File: config.mk
export PLATFORM = ihp-sg13g2
export DESIGN_NAME = pc_gen
export DESIGN_NICKNAME = d
export VERILOG_FILES = /design/src/rtl/pc_gen_pkg.sv /design/src/rtl/pc_gen_next_adder.sv /design/src/rtl/pc_gen.sv
export SDC_FILE = /design/constraint.sdc
export NUM_CORES = 1
export LEC_CHECK = 0
export BUFFER_PORTS_ARGS = -buffer_cell sg13g2_buf_2
export CORE_ASPECT_RATIO = 2
export CORE_MARGIN = 20
export CORE_UTILIZATION = 38
export CTS_CLUSTER_SIZE = 4
export DETAILED_ROUTE_END_ITERATION = 12
export GPL_TIMING_DRIVEN = 0
export PLACE_DENSITY = 0.59
export SLEW_MARGIN = 10
export SYNTH_ARGS = -nofsm -noshare
export SYNTH_HDL_FRONTEND = slang
export SYNTH_SLANG_ARGS = --single-unit
File: constraint.sdc
create_clock -name clk -period 4.7 [get_ports clk]
set_input_delay 0.94 -clock clk [delete_from_list [all_inputs] [get_ports clk]]
set_output_delay 0.94 -clock clk [all_outputs]
set_load 0.01 [all_outputs]
File: src/rtl/pc_gen_pkg.sv
// pc_gen_pkg: shared types and constants for the program-counter stage.
// Holds the sequencing state encoding, default vectors and PC step size.
package pc_gen_pkg;

    localparam int XLEN_DEF = 32;
    localparam int PC_STEP  = 4;

    localparam logic [31:0] RESET_VEC_DEF = 32'h8000_0000;
    localparam logic [31:0] TRAP_VEC_DEF  = 32'h8000_0100;

    // Sequencing state of the PC stage.
    typedef enum logic [1:0] {
        ST_BOOT = 2'd0,
        ST_RUN  = 2'd1,
        ST_HALT = 2'd2
    } pc_state_e;

endpackage

File: src/rtl/pc_gen_next_adder.sv
// pc_gen_next_adder: combinational next-PC computation.
// Selects operands (imm or 4) + (rs1 or pc), adds modulo 2^XLEN, clears
// bit 0 for register-relative jumps and flags a misaligned target (bit 1).
module pc_gen_next_adder
    import pc_gen_pkg::*;
#(
    parameter int XLEN = XLEN_DEF
) (
    input  logic            pc_a_src,
    input  logic            pc_b_src,
    input  logic [XLEN-1:0] imm,
    input  logic [XLEN-1:0] rs1,
    input  logic [XLEN-1:0] pc,
    output logic [XLEN-1:0] nxt,
    output logic            misaligned
);

    logic [XLEN-1:0] op_a;
    logic [XLEN-1:0] op_b;
    logic [XLEN-1:0] sum;

    // Operand muxing, wrap-around add and target alignment flag.
    always_comb begin
        op_a = pc_a_src ? imm : XLEN'(PC_STEP);
        op_b = pc_b_src ? rs1 : pc;
        sum  = op_a + op_b;
        nxt  = sum;
        if (pc_b_src) begin
            nxt[0] = 1'b0;
        end
        misaligned = nxt[1];
    end

endmodule

File: src/rtl/pc_gen.sv
// pc_gen: program-counter stage of the single-cycle CPU.
// Owns the PC register, BOOT/RUN/HALT sequencing, the fetch request and the
// retired-instruction counter.
// Build option: define PC_MISALIGN_TRAP_EN to redirect misaligned targets to
// TRAP_VEC with a one-cycle misalign pulse; otherwise the low two target bits
// are simply cleared.
// Fetch handshake: a request is outstanding while fetch_valid is high and is
// accepted in any cycle where fetch_ready is also high; pc stays stable while
// fetch_valid && !fetch_ready, and a commit in such a cycle is ignored.
module pc_gen
    import pc_gen_pkg::*;
#(
    parameter int              XLEN      = XLEN_DEF,
    parameter logic [XLEN-1:0] RESET_VEC = XLEN'(RESET_VEC_DEF),
    parameter logic [XLEN-1:0] TRAP_VEC  = XLEN'(TRAP_VEC_DEF)
) (
    input  logic            clk,
    input  logic            rst_n,
    input  logic            PCAsrc,
    input  logic            PCBsrc,
    input  logic [XLEN-1:0] imm,
    input  logic [XLEN-1:0] rs1,
    input  logic            commit,
    input  logic            halt_req,
    input  logic            resume,
    input  logic            fetch_ready,
    output logic [XLEN-1:0] pc,
    output logic [XLEN-1:0] pc_plus4,
    output logic            fetch_valid,
    output logic            halted,
    output logic            misalign,
    output logic [63:0]     instret
);

    pc_state_e       state_q, state_d;
    logic [XLEN-1:0] pc_q, pc_d;
    logic [63:0]     instret_q, instret_d;
    logic            fetch_valid_q, fetch_valid_d;
    logic            halted_q, halted_d;
    logic            misalign_q, misalign_d;

    logic [XLEN-1:0] nxt;
    logic            nxt_misaligned;
    logic [XLEN-1:0] target;
    logic            take_trap;
    logic            accept;

    pc_gen_next_adder #(
        .XLEN (XLEN)
    ) u_next_adder (
        .pc_a_src   (PCAsrc),
        .pc_b_src   (PCBsrc),
        .imm        (imm),
        .rs1        (rs1),
        .pc         (pc_q),
        .nxt        (nxt),
        .misaligned (nxt_misaligned)
    );

`ifdef PC_MISALIGN_TRAP_EN
    // Misaligned targets divert to the trap vector.
    always_comb begin
        take_trap = nxt_misaligned;
        target    = nxt_misaligned ? TRAP_VEC : nxt;
    end
`else
    // Without trapping, targets are forced word-aligned.
    always_comb begin
        take_trap = 1'b0;
        target    = {nxt[XLEN-1:2], 2'b00};
    end

    logic unused_trap;
    assign unused_trap = ^{TRAP_VEC, nxt_misaligned, nxt[1:0]};
`endif

    // Next-state, next-PC and counter logic; commits count only in RUN
    // while the current fetch request is not stalled.
    always_comb begin
        state_d    = state_q;
        pc_d       = pc_q;
        instret_d  = instret_q;
        misalign_d = 1'b0;
        accept     = (state_q == ST_RUN) && commit && fetch_ready;

        case (state_q)
            ST_BOOT: state_d = ST_RUN;
            ST_RUN:  if (accept && halt_req) state_d = ST_HALT;
            ST_HALT: if (resume) state_d = ST_RUN;
            default: state_d = ST_BOOT;
        endcase

        if (accept) begin
            pc_d       = target;
            instret_d  = instret_q + 64'd1;
            misalign_d = take_trap;
        end

        fetch_valid_d = (state_d == ST_RUN);
        halted_d      = (state_d == ST_HALT);
    end

    // State, PC, counter and registered outputs.
    always_ff @(posedge clk) begin
        if (!rst_n) begin
            state_q       <= ST_BOOT;
            pc_q          <= RESET_VEC;
            instret_q     <= 64'd0;
            fetch_valid_q <= 1'b0;
            halted_q      <= 1'b0;
            misalign_q    <= 1'b0;
        end else begin
            state_q       <= state_d;
            pc_q          <= pc_d;
            instret_q     <= instret_d;
            fetch_valid_q <= fetch_valid_d;
            halted_q      <= halted_d;
            misalign_q    <= misalign_d;
        end
    end

    assign pc          = pc_q;
    assign pc_plus4    = pc_q + XLEN'(PC_STEP);
    assign fetch_valid = fetch_valid_q;
    assign halted      = halted_q;
    assign instret     = instret_q;
`ifdef PC_MISALIGN_TRAP_EN
    assign misalign    = misalign_q;
`else
    assign misalign    = 1'b0;

    logic unused_misalign;
    assign unused_misalign = misalign_q;
`endif

endmodule

Word-level counts from Yosys, hierarchy flattened --
Index checks and enable logic that the tools add are counted.
Storage, ports and cells: register bits 98, input port bits 72, output and inout bits 131, word-level logic and storage cells 21
Operators by class: add/sub/neg operators 3, equality and inequality tests 4, multiplexer cells 5, reduce and logical (&&, ||, !) cells 4
Operators with widths (count):
- 64-bit by 1-bit adder with 64-bit output, second input constant | 1
- 32-bit two-way mux | 2
- 32-bit by 3-bit adder with 32-bit output, second input constant | 1
- 32-bit adder | 1
- 2-bit case mux with 3 select lines | 1
- 2-bit by 1-bit equality test with 1-bit output, second input constant | 2
- 2-bit equality test, second input constant | 2
- 2-bit two-way mux | 2
- 1-bit logical AND | 3
- 2-bit logical NOT | 1

Logic depth before layout (Yosys ltp) --
Gate-level depths: netlist (run 1).
depth after elaboration 7, gate-level depth with buffers 20, mapped depth without buffers 15

By module --
A second synthesis (run 1) with hierarchy kept.
Second synthesis, totals: cell total of the unflattened synthesis 1152, area total of the unflattened synthesis 15938.7 um2
Modules (own cells, without submodules):
- pc_gen | instances 1, cells an instance 602, area each 9984.6 um2, seq. area each 4702.9 um2
- pc_gen_next_adder | instances 1, cells an instance 550, area each 5954.1 um2, seq. area each 0.0 um2

Worst setup path before layout (run 1) --
OpenSTA, ideal clock, no wires.
kind input -> register, start input port fetch_ready, end register instret_q[63] (netlist: instret[63]), library setup time 0.122 ns, data arrival time 3.573 ns, required time 4.578 ns, slack 1.005 ns, cell stages on the path 19, path buffers 4, path through and2_1 -> and4_1 -> buf_2 -> nand4_1 -> or4_1 -> nor4_2 -> and3_1 -> buf_8 -> and4_1 -> buf_2 -> and4_1 -> and2_1 -> and2_2 -> buf_8 -> nand3_1 -> nor4_2 -> nand4_1 -> xor2_1 -> nor2_1
Between the ends: longest elaborated chain between the ends 1
RTL lines:
- from (decl) | RTL line pc_gen.sv:26 | input logic fetch_ready,
- 1-bit logical AND | RTL line pc_gen.sv:84 | accept = (state_q == ST_RUN) && commit && fetch_ready;
- to (signal assigned) | RTL line pc_gen.sv:115 | instret_q <= instret_d;
- to (decl) | RTL line pc_gen.sv:37 | logic [63:0] instret_q, instret_d;
No other way between the ends. A chain may end at the register's enable or synchronous reset.

Worst setup path in the final report (run 1) --
start input port PCBsrc, end register pc_q[31] (netlist: pc[31])
Between the ends: longest elaborated chain between the ends 2
RTL lines:
- from (decl) | RTL line pc_gen.sv:20 | input logic PCBsrc,
- 32-bit two-way mux | RTL line pc_gen_next_adder.sv:25 | op_b = pc_b_src ? rs1 : pc;
- 32-bit adder | RTL line pc_gen_next_adder.sv:26 | sum = op_a + op_b;
- to (signal assigned) | RTL line pc_gen.sv:114 | pc_q <= pc_d;
- to (decl) | RTL line pc_gen.sv:36 | logic [XLEN-1:0] pc_q, pc_d;
No other way between the ends.

==> metrics.md, run 1 <==
| Metric | Value |
|---|---|
| Synth warn | 1 |
| Top delay family on crit path | buffers and inverters |
| Hold Slack | slightly above 0.3 ns |
| Final setup fails | 0 |
| Drt pass-1 iters | 4 |
| Number of I/O pins | between 200 and 250 |
| CORE AREA | approximately 35000 µm² |
| Cell depth of the worst hold path | 2 |
| Max_slew headroom | 0.846 |
| Crit path launch type | input pin |
| Metal3 wire len | about 15000 µm |
| Placed cell count | between 1000 and 1500 |
| Worst endpoint required time | about 4.9 ns |
| Post-route clock period utilization | 0.958 |
| Clock Sinks | 96 |
| Hold Crit Start | instret[62]$_SDFFE_PN0P_ |
| Post-route insts no fill | 1333 |
| Most numerous cell on the critical path | buf_1 |
| CTS Hold Bufs | 0 |
| Initial Util | 0.390 |
| Layout cell share with drive strength beyond 1 | 0.164 |
| Synth area leader | dfrbpq_1 |
| Failing checks | max-fanout violations |
| Vias per cell | about 5.6 |
| Post-Place Setup Slack | -0.0237 ns |
| Total power | between 2 and 2.5 mW |
| XOR/XNOR Fraction of Synth Area | 0.151 |
| Area growth syn-to-layout | 25.4% |
| Row count | 69 |
| Post-synthesis sequential element count | between 90 and 100 |
| Die area | around 53000 µm² |
| First-pass GRT wire length | ~56000 µm |
| Final GP Congestion | between 0.5 and 0.6 |
| Hold WC Path Type | reg2reg |
| Buf/Inv on CP | 7 |
| Status | finished, violations left |
| Final worst slack | just under 0.2 ns |
| Power density cells | around 130 nW/µm² |
| Minimum clock period | roughly 4.5 ns |
| Vias in the first global route | between 7000 and 8000 |
| Clk Latency, worst-skew pair | 0.30 ns |
| Htree depth | 4 |
| Max-fanout violation count | 1 |
| Reg2reg end | instret[63]$_SDFFE_PN0P_ |
| Syn Area/Cell | approximately 14 µm² |
| WL Metal2 | between 20000 and 25000 µm |
| Syn Std Cell Area | between 10000 and 15000 µm² |
| Total gr overflow | 0 |
| Synth Instances | roughly 1000 |
| Register area share after synthesis | 0.348 |
| Filler cells | 2227 |
| Die width | about 170 µm |
| ANT nets after route | 0 |
| Fmax | approximately 0.22 GHz |
| Crit. End Element | flop |
| Nets | 1407 |
| Clk slew on worst S/H paths | about 0.030 ns |
| Worst VDD drop | about 1.7 mV |
| Worst EP arrival | about 4.7 ns |
| Crit Path Category | in2reg |
| Residual DRC count | 0 |
| Top FF cell, synth | dfrbpq_1 |
| Antenna Cells | 0 |
| Slew Viols, Final | 0 |
| Clk root buf | buf_8 |
| Main combinational cell family by area after synthesis | simple AND/OR/NAND/NOR gates |
| Simple-gate portion of the synthesized area | 0.295 |
| CTS Buf Count | 17 |
| Worst setup skew after layout | ~0.007 ns |
| Synth cell types | 33 |
| Final wirelength | 37800 µm |
| R2R depth | 19 |
| Worst Hold Path EP | instret[62]$_SDFFE_PN0P_ |
| Reg2reg start | state_q[0]$_SDFF_PN0_ |
| Via count | around 7500 |
| Most area-consuming cells after synthesis | dfrbpq_1 35%, xnor2_1 10%, nor2_1 7.3% |
| Leak Pwr | 1160 nW |
| N_taps | 0 |
| Most common cell after layout, fill and taps aside | buf_2 |
| Worst-margin pin slew | slightly below 0.4 ns |
| Area occupied by multi-input gates | about 8000 µm² |
| Setup slack, reg-to-reg | approximately 1.2 ns |
| CP max FO | 8 |
| Wire length per cell | roughly 28 µm |
| Compound-Gate Fraction of Synth Area | 0.108 |
| Worst setup path startpoint | PCBsrc |
| Commonest cells after routing, fill and taps aside | 191 x buf_2, 134 x nor2_1, 112 x nand2_1 |
| Antenna violations before repair | 0 |
| Fin util | 0.489 |
| Initial DRC count | 471 |
| Worst path slowest cell | buf_1 |
| CTS tree | built |
| Post-synthesis mux area share | 0.0362 |
| Metal4 WL | between 1000 and 1500 µm |
| Register area | 4710 µm² |
| Die Ht | ~300 µm |
| Gr usage total | 0.0963 |
| Max-cap violations | 0 |
| CP peak stage delay | 0.30 ns |
| I/O Buffers | approximately 190 |
| DP HPWL | ~32000 µm |
| Longest Clk Path Bufs | 2 |
| Endpoints failing hold | 0 |
| Synth top area share | 0.348 |
| Unrepaired setup endpoints after global routing | false |
| Crit path cell chain | buf_1, buf_1, buf_1, buf_1, buf_1, buf_1, mux2_1, a21o_1, a22oi_1, nand2b_1, a21o_1, a22oi_1, and4_1, nand3b_1, a221oi_1, or4_1, buf_1, a21oi_1, a22oi_1, nor3_1, xnor2_1, o21ai_1 |
| Largest net degree at the start of global routing | 17 |
-- logic make-up after synthesis --
family | count (synthesis)
xor+xnor | 141
buf+inv | 115
other cells | 2
mux | 27
compound gates | 148
flops | 96
simple gates | 467
-- what timing repair did --
item | in CTS | in global routing
cloned | 0 | 0
hold endpoints to repair | 0 | 0
pin swaps | 0 | 3
setup endpoints to repair | 3 | 4
setup buffers | 0 | 4
gates resized for setup | 2 | 3
-- metrics by stage --
step | instance area (µm²) | setup TNS (ns)
finish | 16900 | 0
global route | 16900 | 0
CTS | 16900 | 0
detailed placement | 16200 | -0.0237
global placement | 15900 | 0
floorplan | 14200 | 0
-- per-layer routing --
metal / vias to the layer above / global-route usage / share of wire
Metal1: 3944 / - / -
Metal2: 3360 / 0.272 / 0.58
Metal3: 170 / 0.129 / 0.39
Metal4: 0 / 0.00317 / 0.035
Metal5: - / 0 / 0
-- sequential cells by signal (all words and copies together) (netlist names) --
register / cells
pc: 30
state_q: 2
instret: 64
-- final cells by class --
cell class | instances | area share
timing repair buffer | 223 | 0.116
buffer | 80 | 0.0364
tie | 101 | 0.0433
sequential | 96 | 0.278
clock buffer | 17 | 0.0442
inverter | 33 | 0.0106
multi-input combinational | 783 | 0.472
-- how the worst max path moves through the flow --
| stage | endpoint | slack, ns | cells after the start |
|---|---|---|---|
| floorplan | instret[63]$_SDFFE_PN0P_ | 1.00 | 19 |
| detailed placement | pc[31]$_SDFFE_PN1P_ | -0.02 | 22 |
| global placement | pc_plus4[31] | 0.17 | 20 |
| CTS | pc_plus4[31] | 0.01 | 20 |
| finish | pc[31]$_SDFFE_PN1P_ | 0.20 | 22 |
| global route | pc[30]$_SDFFE_PN0P_ | 0.006 | 22 |
-- Yosys cell counts (24+ instances only) --
library cell,number
nor2_1,136
nand2_1,112
xnor2_1,97
dfrbpq_1,96
buf_1,78
o21ai_1,57
a21oi_1,56
and2_1,50
xor2_1,44
nand3_1,42
inv_1,33
mux2_1,27
nor3_1,25
nand2b_1,24
-- worst min-delay path, stage by stage, from the launching register on --
cell      delay [ns]
dfrbpq_1        0.19
nand3_1         0.05
o21ai_1         0.04
-- where the power goes --
group          internal (mW)  switching, mW
Combinational          0.116          0.173
Sequential              1.12         0.0120
Clock                  0.510          0.264
No activity file was read; power rests on OpenSTA's default activity.
==> run 2: changes to the inputs <==
Settings changed: CORE_UTILIZATION 38 to 30, PLACE_DENSITY 0.59 to 0.48, RECOVER_POWER set to 50, TNS_END_PERCENT set to 1.
==> metrics.md, run 2 (synthesis gave the netlist of run 1 again) <==
| Metric | Value |
|---|---|
| WL Metal2 | between 20000 and 25000 µm |
| Clk root buf | buf_16 |
| Htree depth | 4 |
| Area growth syn-to-layout | 24.5% |
| Max-fanout violation count | 1 |
| Final wirelength | ~40000 µm |
| Number of flip-flops under the largest register name | 64 |
| Row count | 78 |
| CTS tree | built |
| Buf/Inv on CP | 5 |
| Clock Sinks | 96 |
| Hold WC Path Type | reg2reg |
| Clk slew on worst S/H paths | around 0.03 ns |
| First-pass GRT wire length | 57300 µm |
| Clk Latency, worst-skew pair | about 0.23 ns |
| CTS Hold Bufs | 0 |
| Crit path cell chain | buf_1, and4_1, buf_1, nand3_1, nor3_2, nand3_1, nor2_2, and2_1, and3_1, buf_1, and4_1, buf_1, and4_1, nand3_1, nor2_2, nand3_1, nor2_2, nand2_1, xnor2_1, buf_2 |
| Design area | about 17000 µm² |
| I/O Buffers | ~190 |
| Wire length per cell | between 20 and 30 µm |
| Crit Path Category | reg2out |
| Metal3 wire len | about 15000 µm |
| ANT nets after route | 0 |
| Initial DRC count | between 300 and 400 |
| Worst VDD drop | 4.24 mV |
| Vias per cell | ~5.6 |
| Metal4 WL | between 1000 and 1500 µm |
| Via count | around 7500 |
| Worst setup skew after layout | between 0.007 and 0.008 ns |
| Die Ht | roughly 340 µm |
| Layout cell share with drive strength beyond 1 | 0.0966 |
| Antenna violations before repair | 0 |
| Die area | ~65000 µm² |
| Die width | about 190 µm |
| Nets | 1409 |
| Post-route clock period utilization | 0.919 |
| Max_slew headroom | 0.834 |
| CP peak stage delay | 0.23 ns |
| N_taps | 0 |
| Total gr overflow | 0 |
| Leak Pwr | 1750 nW |
| Crit. End Element | output pin |
| Failing checks | max-fanout violations |
| Status | finished, violations left |
| Vias in the first global route | 7437 |
| R2R depth | 19 |
| Worst endpoint required time | around 3.8 ns |
| Max-cap violations | 0 |
| Longest Clk Path Bufs | 2 |
| Crit path launch type | flop |
| Gr usage total | 0.0827 |
| Commonest cells after routing, fill and taps aside | 201 x buf_1, 133 x nor2_1, 112 x nand2_1 |
| Worst-margin pin slew | about 0.42 ns |
| Minimum clock period | between 4 and 5 ns |
| CP max FO | 7 |
| CORE AREA | around 44000 µm² |
| Drt pass-1 iters | 4 |
| Top delay family on crit path | simple AND/OR/NAND/NOR gates |
| Largest net degree at the start of global routing | 17 |
| Residual DRC count | 0 |
| Final setup fails | 0 |
| Area after DPL | around 16000 µm² |
| Fmax | between 0.2 and 0.25 GHz |
| Final GP Congestion | between 0.5 and 0.6 |
| Power density cells | around 130 nW/µm² |
| Number of I/O pins | about 200 |
| Hold Slack | around 0.32 ns |
| Endpoints failing hold | 0 |
| Worst EP arrival | around 3.4 ns |
| Worst path slowest cell | and4_1 |
| Unrepaired setup endpoints after global routing | true |
| CTS Buf Count | 17 |
| Critical path depth | 20 |
| Cell depth of the worst hold path | 2 |
| Initial Util | 0.306 |
| Filler cells | between 2000 and 3000 |
| Slew Viols, Final | 0 |
| DP HPWL | around 34000 µm |
| Most common cell after layout, fill and taps aside | buf_1 |
==> run 2: cell type report <==
cell class | instances | area, µm² | area share
multi-input combinational | 783 | 8010 | 0.476
sequential | 96 | 4700 | 0.279
timing repair buffer | 223 | 1800 | 0.107
clock buffer | 17 | 771 | 0.0458
tie | 101 | 733 | 0.0436
buffer | 82 | 631 | 0.0375
inverter | 33 | 180 | 0.0107
antenna | 1 | 5.44 | 0.000323
==> run 2: final timing paths <==
path                            start                        to  slack [ns]
min reg2reg  instret[62]$_SDFFE_PN0P_  instret[62]$_SDFFE_PN0P_        0.32
min          instret[62]$_SDFFE_PN0P_  instret[62]$_SDFFE_PN0P_        0.32
max reg2reg     state_q[0]$_SDFF_PN0_  instret[63]$_SDFFE_PN0P_        1.16
max                pc[2]$_SDFFE_PN0P_              pc_plus4[30]        0.38
==> run 2: worst min-delay path: cells and delay by family (launching register included) <==
kind / cells / cell delay (ns)
DFF: 1 / 0.19
AOI/OAI and AO/OA: 1 / 0.04
and+or+nand+nor: 1 / 0.05
==> run 2: what timing repair did <==
item,4_1_cts,5_1_grt
setup buffers,0,4
endpoints found under the setup margin,3,5
gates resized for setup,2,4
pin swaps,0,3
cloned,0,0
==> run 2: stage by stage <==
| step | cells | total power [mW] | worst slack (ns) | TNS [ns] | utilization |
|---|---|---|---|---|---|
| finish | 1336 | 2.22 | 0.380 | 0 | 0.381 |
| global route | 1335 | 2.30 | 0.0113 | 0 | 0.381 |
| CTS | 1331 | 2.24 | 0.0342 | 0 | 0.384 |
| detailed placement | 1314 | 1.43 | -0.0464 | -0.0696 | 0.366 |
| global placement | 1283 | 1.42 | 0.104 | 0 | 0.361 |
| floorplan | 1095 | 1.32 | 1.00 | 0 | - |
==> run 2: report_power, final <==
group / switching (mW) / internal, mW
clock: 0.269 / 0.522
sequential: 0.0106 / 1.12
combinational: 0.175 / 0.114
==> run 2: metal layers <==
layer	part of all wire	track usage
Metal4	0.036	0.00463
Metal5	0	0
Metal3	0.39	0.113
Metal2	0.58	0.226
==> run 3: changes to the inputs <==
Settings changed: CORE_MARGIN 20 to 25, CTS_BUF_LIST set to sg13g2_buf_16.
==> metrics.md, run 3 (synthesis gave the netlist of run 1 again) <==
| Metric | Value |
|---|---|
| Status | finished, violations left |
| Failing checks | max-fanout violations |
| Total gr overflow | 0 |
| N_taps | 0 |
| Clk slew on worst S/H paths | 0.03 ns |
| R2R depth | 19 |
| DP HPWL | 31700 µm |
| Number of I/O pins | about 200 |
| Vias in the first global route | between 7000 and 8000 |
| Residual DRC count | 0 |
| Worst-margin pin slew | 0.392 ns |
| Reg2reg start | state_q[0]$_SDFF_PN0_ |
| Area growth syn-to-layout | 24.3% |
| Worst setup skew after layout | around 0.0056 ns |
| Fin util | 0.377 |
| Reg2reg end | instret[63]$_SDFFE_PN0P_ |
| Htree depth | 4 |
| Fmax | approximately 0.23 GHz |
| Max-cap violations | 0 |
| Post-CTS Setup Inserts | 0 |
| Via count | 7394 |
| Vias per cell | approximately 5.6 |
| Worst endpoint required time | 3.76 ns |
| Worst EP arrival | between 3 and 4 ns |
| Max_slew headroom | 0.844 |
| Crit path launch type | flop |
| Die Ht | between 300 and 400 µm |
| Die area | ~70000 µm² |
| Clk root buf | buf_16 |
| Unrepaired setup endpoints after global routing | true |
| WL Metal2 | between 15000 and 20000 µm |
| Initial Util | 0.303 |
| CTS tree | built |
| Filler cells | between 2000 and 3000 |
| ANT nets after route | 0 |
| Crit Path Category | reg2out |
| Minimum clock period | roughly 4.3 ns |
| First-pass GRT wire length | between 50000 and 60000 µm |
| Final GP Congestion | around 0.56 |
| CP peak stage delay | between 0.2 and 0.25 ns |
| Worst path slowest cell | and4_1 |
| Largest net degree at the start of global routing | 17 |
| Clk Latency, worst-skew pair | approximately 0.22 ns |
| Nets | around 1400 |
| I/O Buffers | 188 |
| Initial DRC count | between 300 and 400 |
| # resized after CTS | 0 |
| Longest Clk Path Bufs | 2 |
| End point of the critical path | pc_plus4[31] |
| Endpoints failing hold | 0 |
| Layout cell share with drive strength beyond 1 | 0.0992 |
| Worst VDD drop | 2.82 mV |
| Max-fanout violation count | 1 |
| Worst setup path startpoint | pc[2]$_SDFFE_PN0P_ |
| Metal3 wire len | ~20000 µm |
| Clock Sinks | 96 |
| Final wirelength | between 30000 and 40000 µm |
| CP max FO | 7 |
| Slew Viols, Final | 0 |
| Crit. End Element | output pin |
| Most numerous cell on the critical path | nand3_1 |
| Antenna Cells | 0 |
| Drt pass-1 iters | 4 |
| Metal4 WL | around 540 µm |
| Post-route clock period utilization | 0.920 |
| Hold WC Path Type | reg2reg |
| Highest Signal Layer | Metal5 |
| Power density cells | 131 nW/µm² |
| Area occupied by multi-input gates | ~8000 µm² |
| Crit path cell chain | buf_1, and4_1, buf_1, nand3_1, nor3_2, nand3_1, nor2_1, and2_1, and3_1, buf_1, and4_1, buf_1, and4_1, nand3_1, nor2_2, nand3_1, nor2_2, nand3_1, xnor2_1, buf_2 |
| Setup slack, reg-to-reg | 1.23 ns |
| CORE AREA | approximately 45000 µm² |
| Wire length per cell | between 20 and 30 µm |
| Gr usage total | 0.0722 |
| Hold Slack | around 0.32 ns |
| Most common cell after layout, fill and taps aside | buf_1 |
| CTS Buf Count | 17 |
| Leak Pwr | 1790 nW |
| Number of flip-flops under the largest register name | 64 |
| Row count | approximately 80 |
| Commonest cells after routing, fill and taps aside | 193 x buf_1, 134 x nor2_1, 112 x nand2_1 |
| Register area | approximately 4700 µm² |
| CTS Hold Bufs | 0 |
| Final setup fails | 0 |
| Antenna violations before repair | 0 |
| Die width | around 200 µm |
run 3: changes by cell type in the layout (fill, tap and decap cells not counted), sizes merged:
cell / delta
antennanp: -1
buf: -4
run 3: worst min-delay path by stage:
stage	cells past startpoint	endpoint	slack, ns	startpoint
2_1_floorplan	2	instret[62]$_SDFFE_PN0P_	0.31	instret[62]$_SDFFE_PN0P_
3_3_place_gp	2	instret[62]$_SDFFE_PN0P_	0.30	instret[62]$_SDFFE_PN0P_
3_5_place_dp	2	instret[62]$_SDFFE_PN0P_	0.31	instret[62]$_SDFFE_PN0P_
4_1_cts	2	instret[62]$_SDFFE_PN0P_	0.32	instret[62]$_SDFFE_PN0P_
5_1_grt	2	instret[62]$_SDFFE_PN0P_	0.34	instret[62]$_SDFFE_PN0P_
6_report	2	instret[62]$_SDFFE_PN0P_	0.32	instret[62]$_SDFFE_PN0P_
run 3: power breakdown:
part | switching (mW) | internal [mW]
combinational | 0.170 | 0.115
sequential | 0.0111 | 1.12
clock | 0.262 | 0.522
run 3: area by class of cell:
class,count,share of cell area
Multi-Input combinational cell,783,0.476
Sequential cell,96,0.280
Tie cell,101,0.0436
Clock buffer,17,0.0459
Inverter,33,0.0107
Buffer,82,0.0376
Timing Repair Buffer,219,0.106
run 3: worst max-delay path: cells and delay by family, from the launching register on:
family | cells | cell delay [ns]
DFF | 1 | 0.18
and+or+nand+nor | 14 | 2.26
buffers and inverters | 5 | 0.61
xor gates and xnor gates | 1 | 0.11
run 3: routing by layer:
metal | global-route usage | vias to the layer above
Metal1 | - | 3932
Metal2 | 0.154 | 3360
Metal3 | 0.135 | 98
Metal4 | 0 | 4
Metal5 | 0 | -
run 3: metrics by stage:
| step | cell area, µm² | setup WS, ns | total power, mW | setup TNS (ns) | instances |
|---|---|---|---|---|---|
| after CTS | 16900 | 0.189 | 2.22 | 0 | 1331 |
| after global placement | 15900 | 0.302 | 1.42 | 0 | 1283 |
| after detailed placement | 16200 | 0.0103 | 1.43 | 0 | 1314 |
| after global routing | 16800 | -0.0185 | 2.28 | -0.0185 | 1331 |
| final | 16800 | 0.378 | 2.20 | 0 | 1331 |
| after floorplan | 14200 | 1.00 | 1.32 | 0 | 1095 |
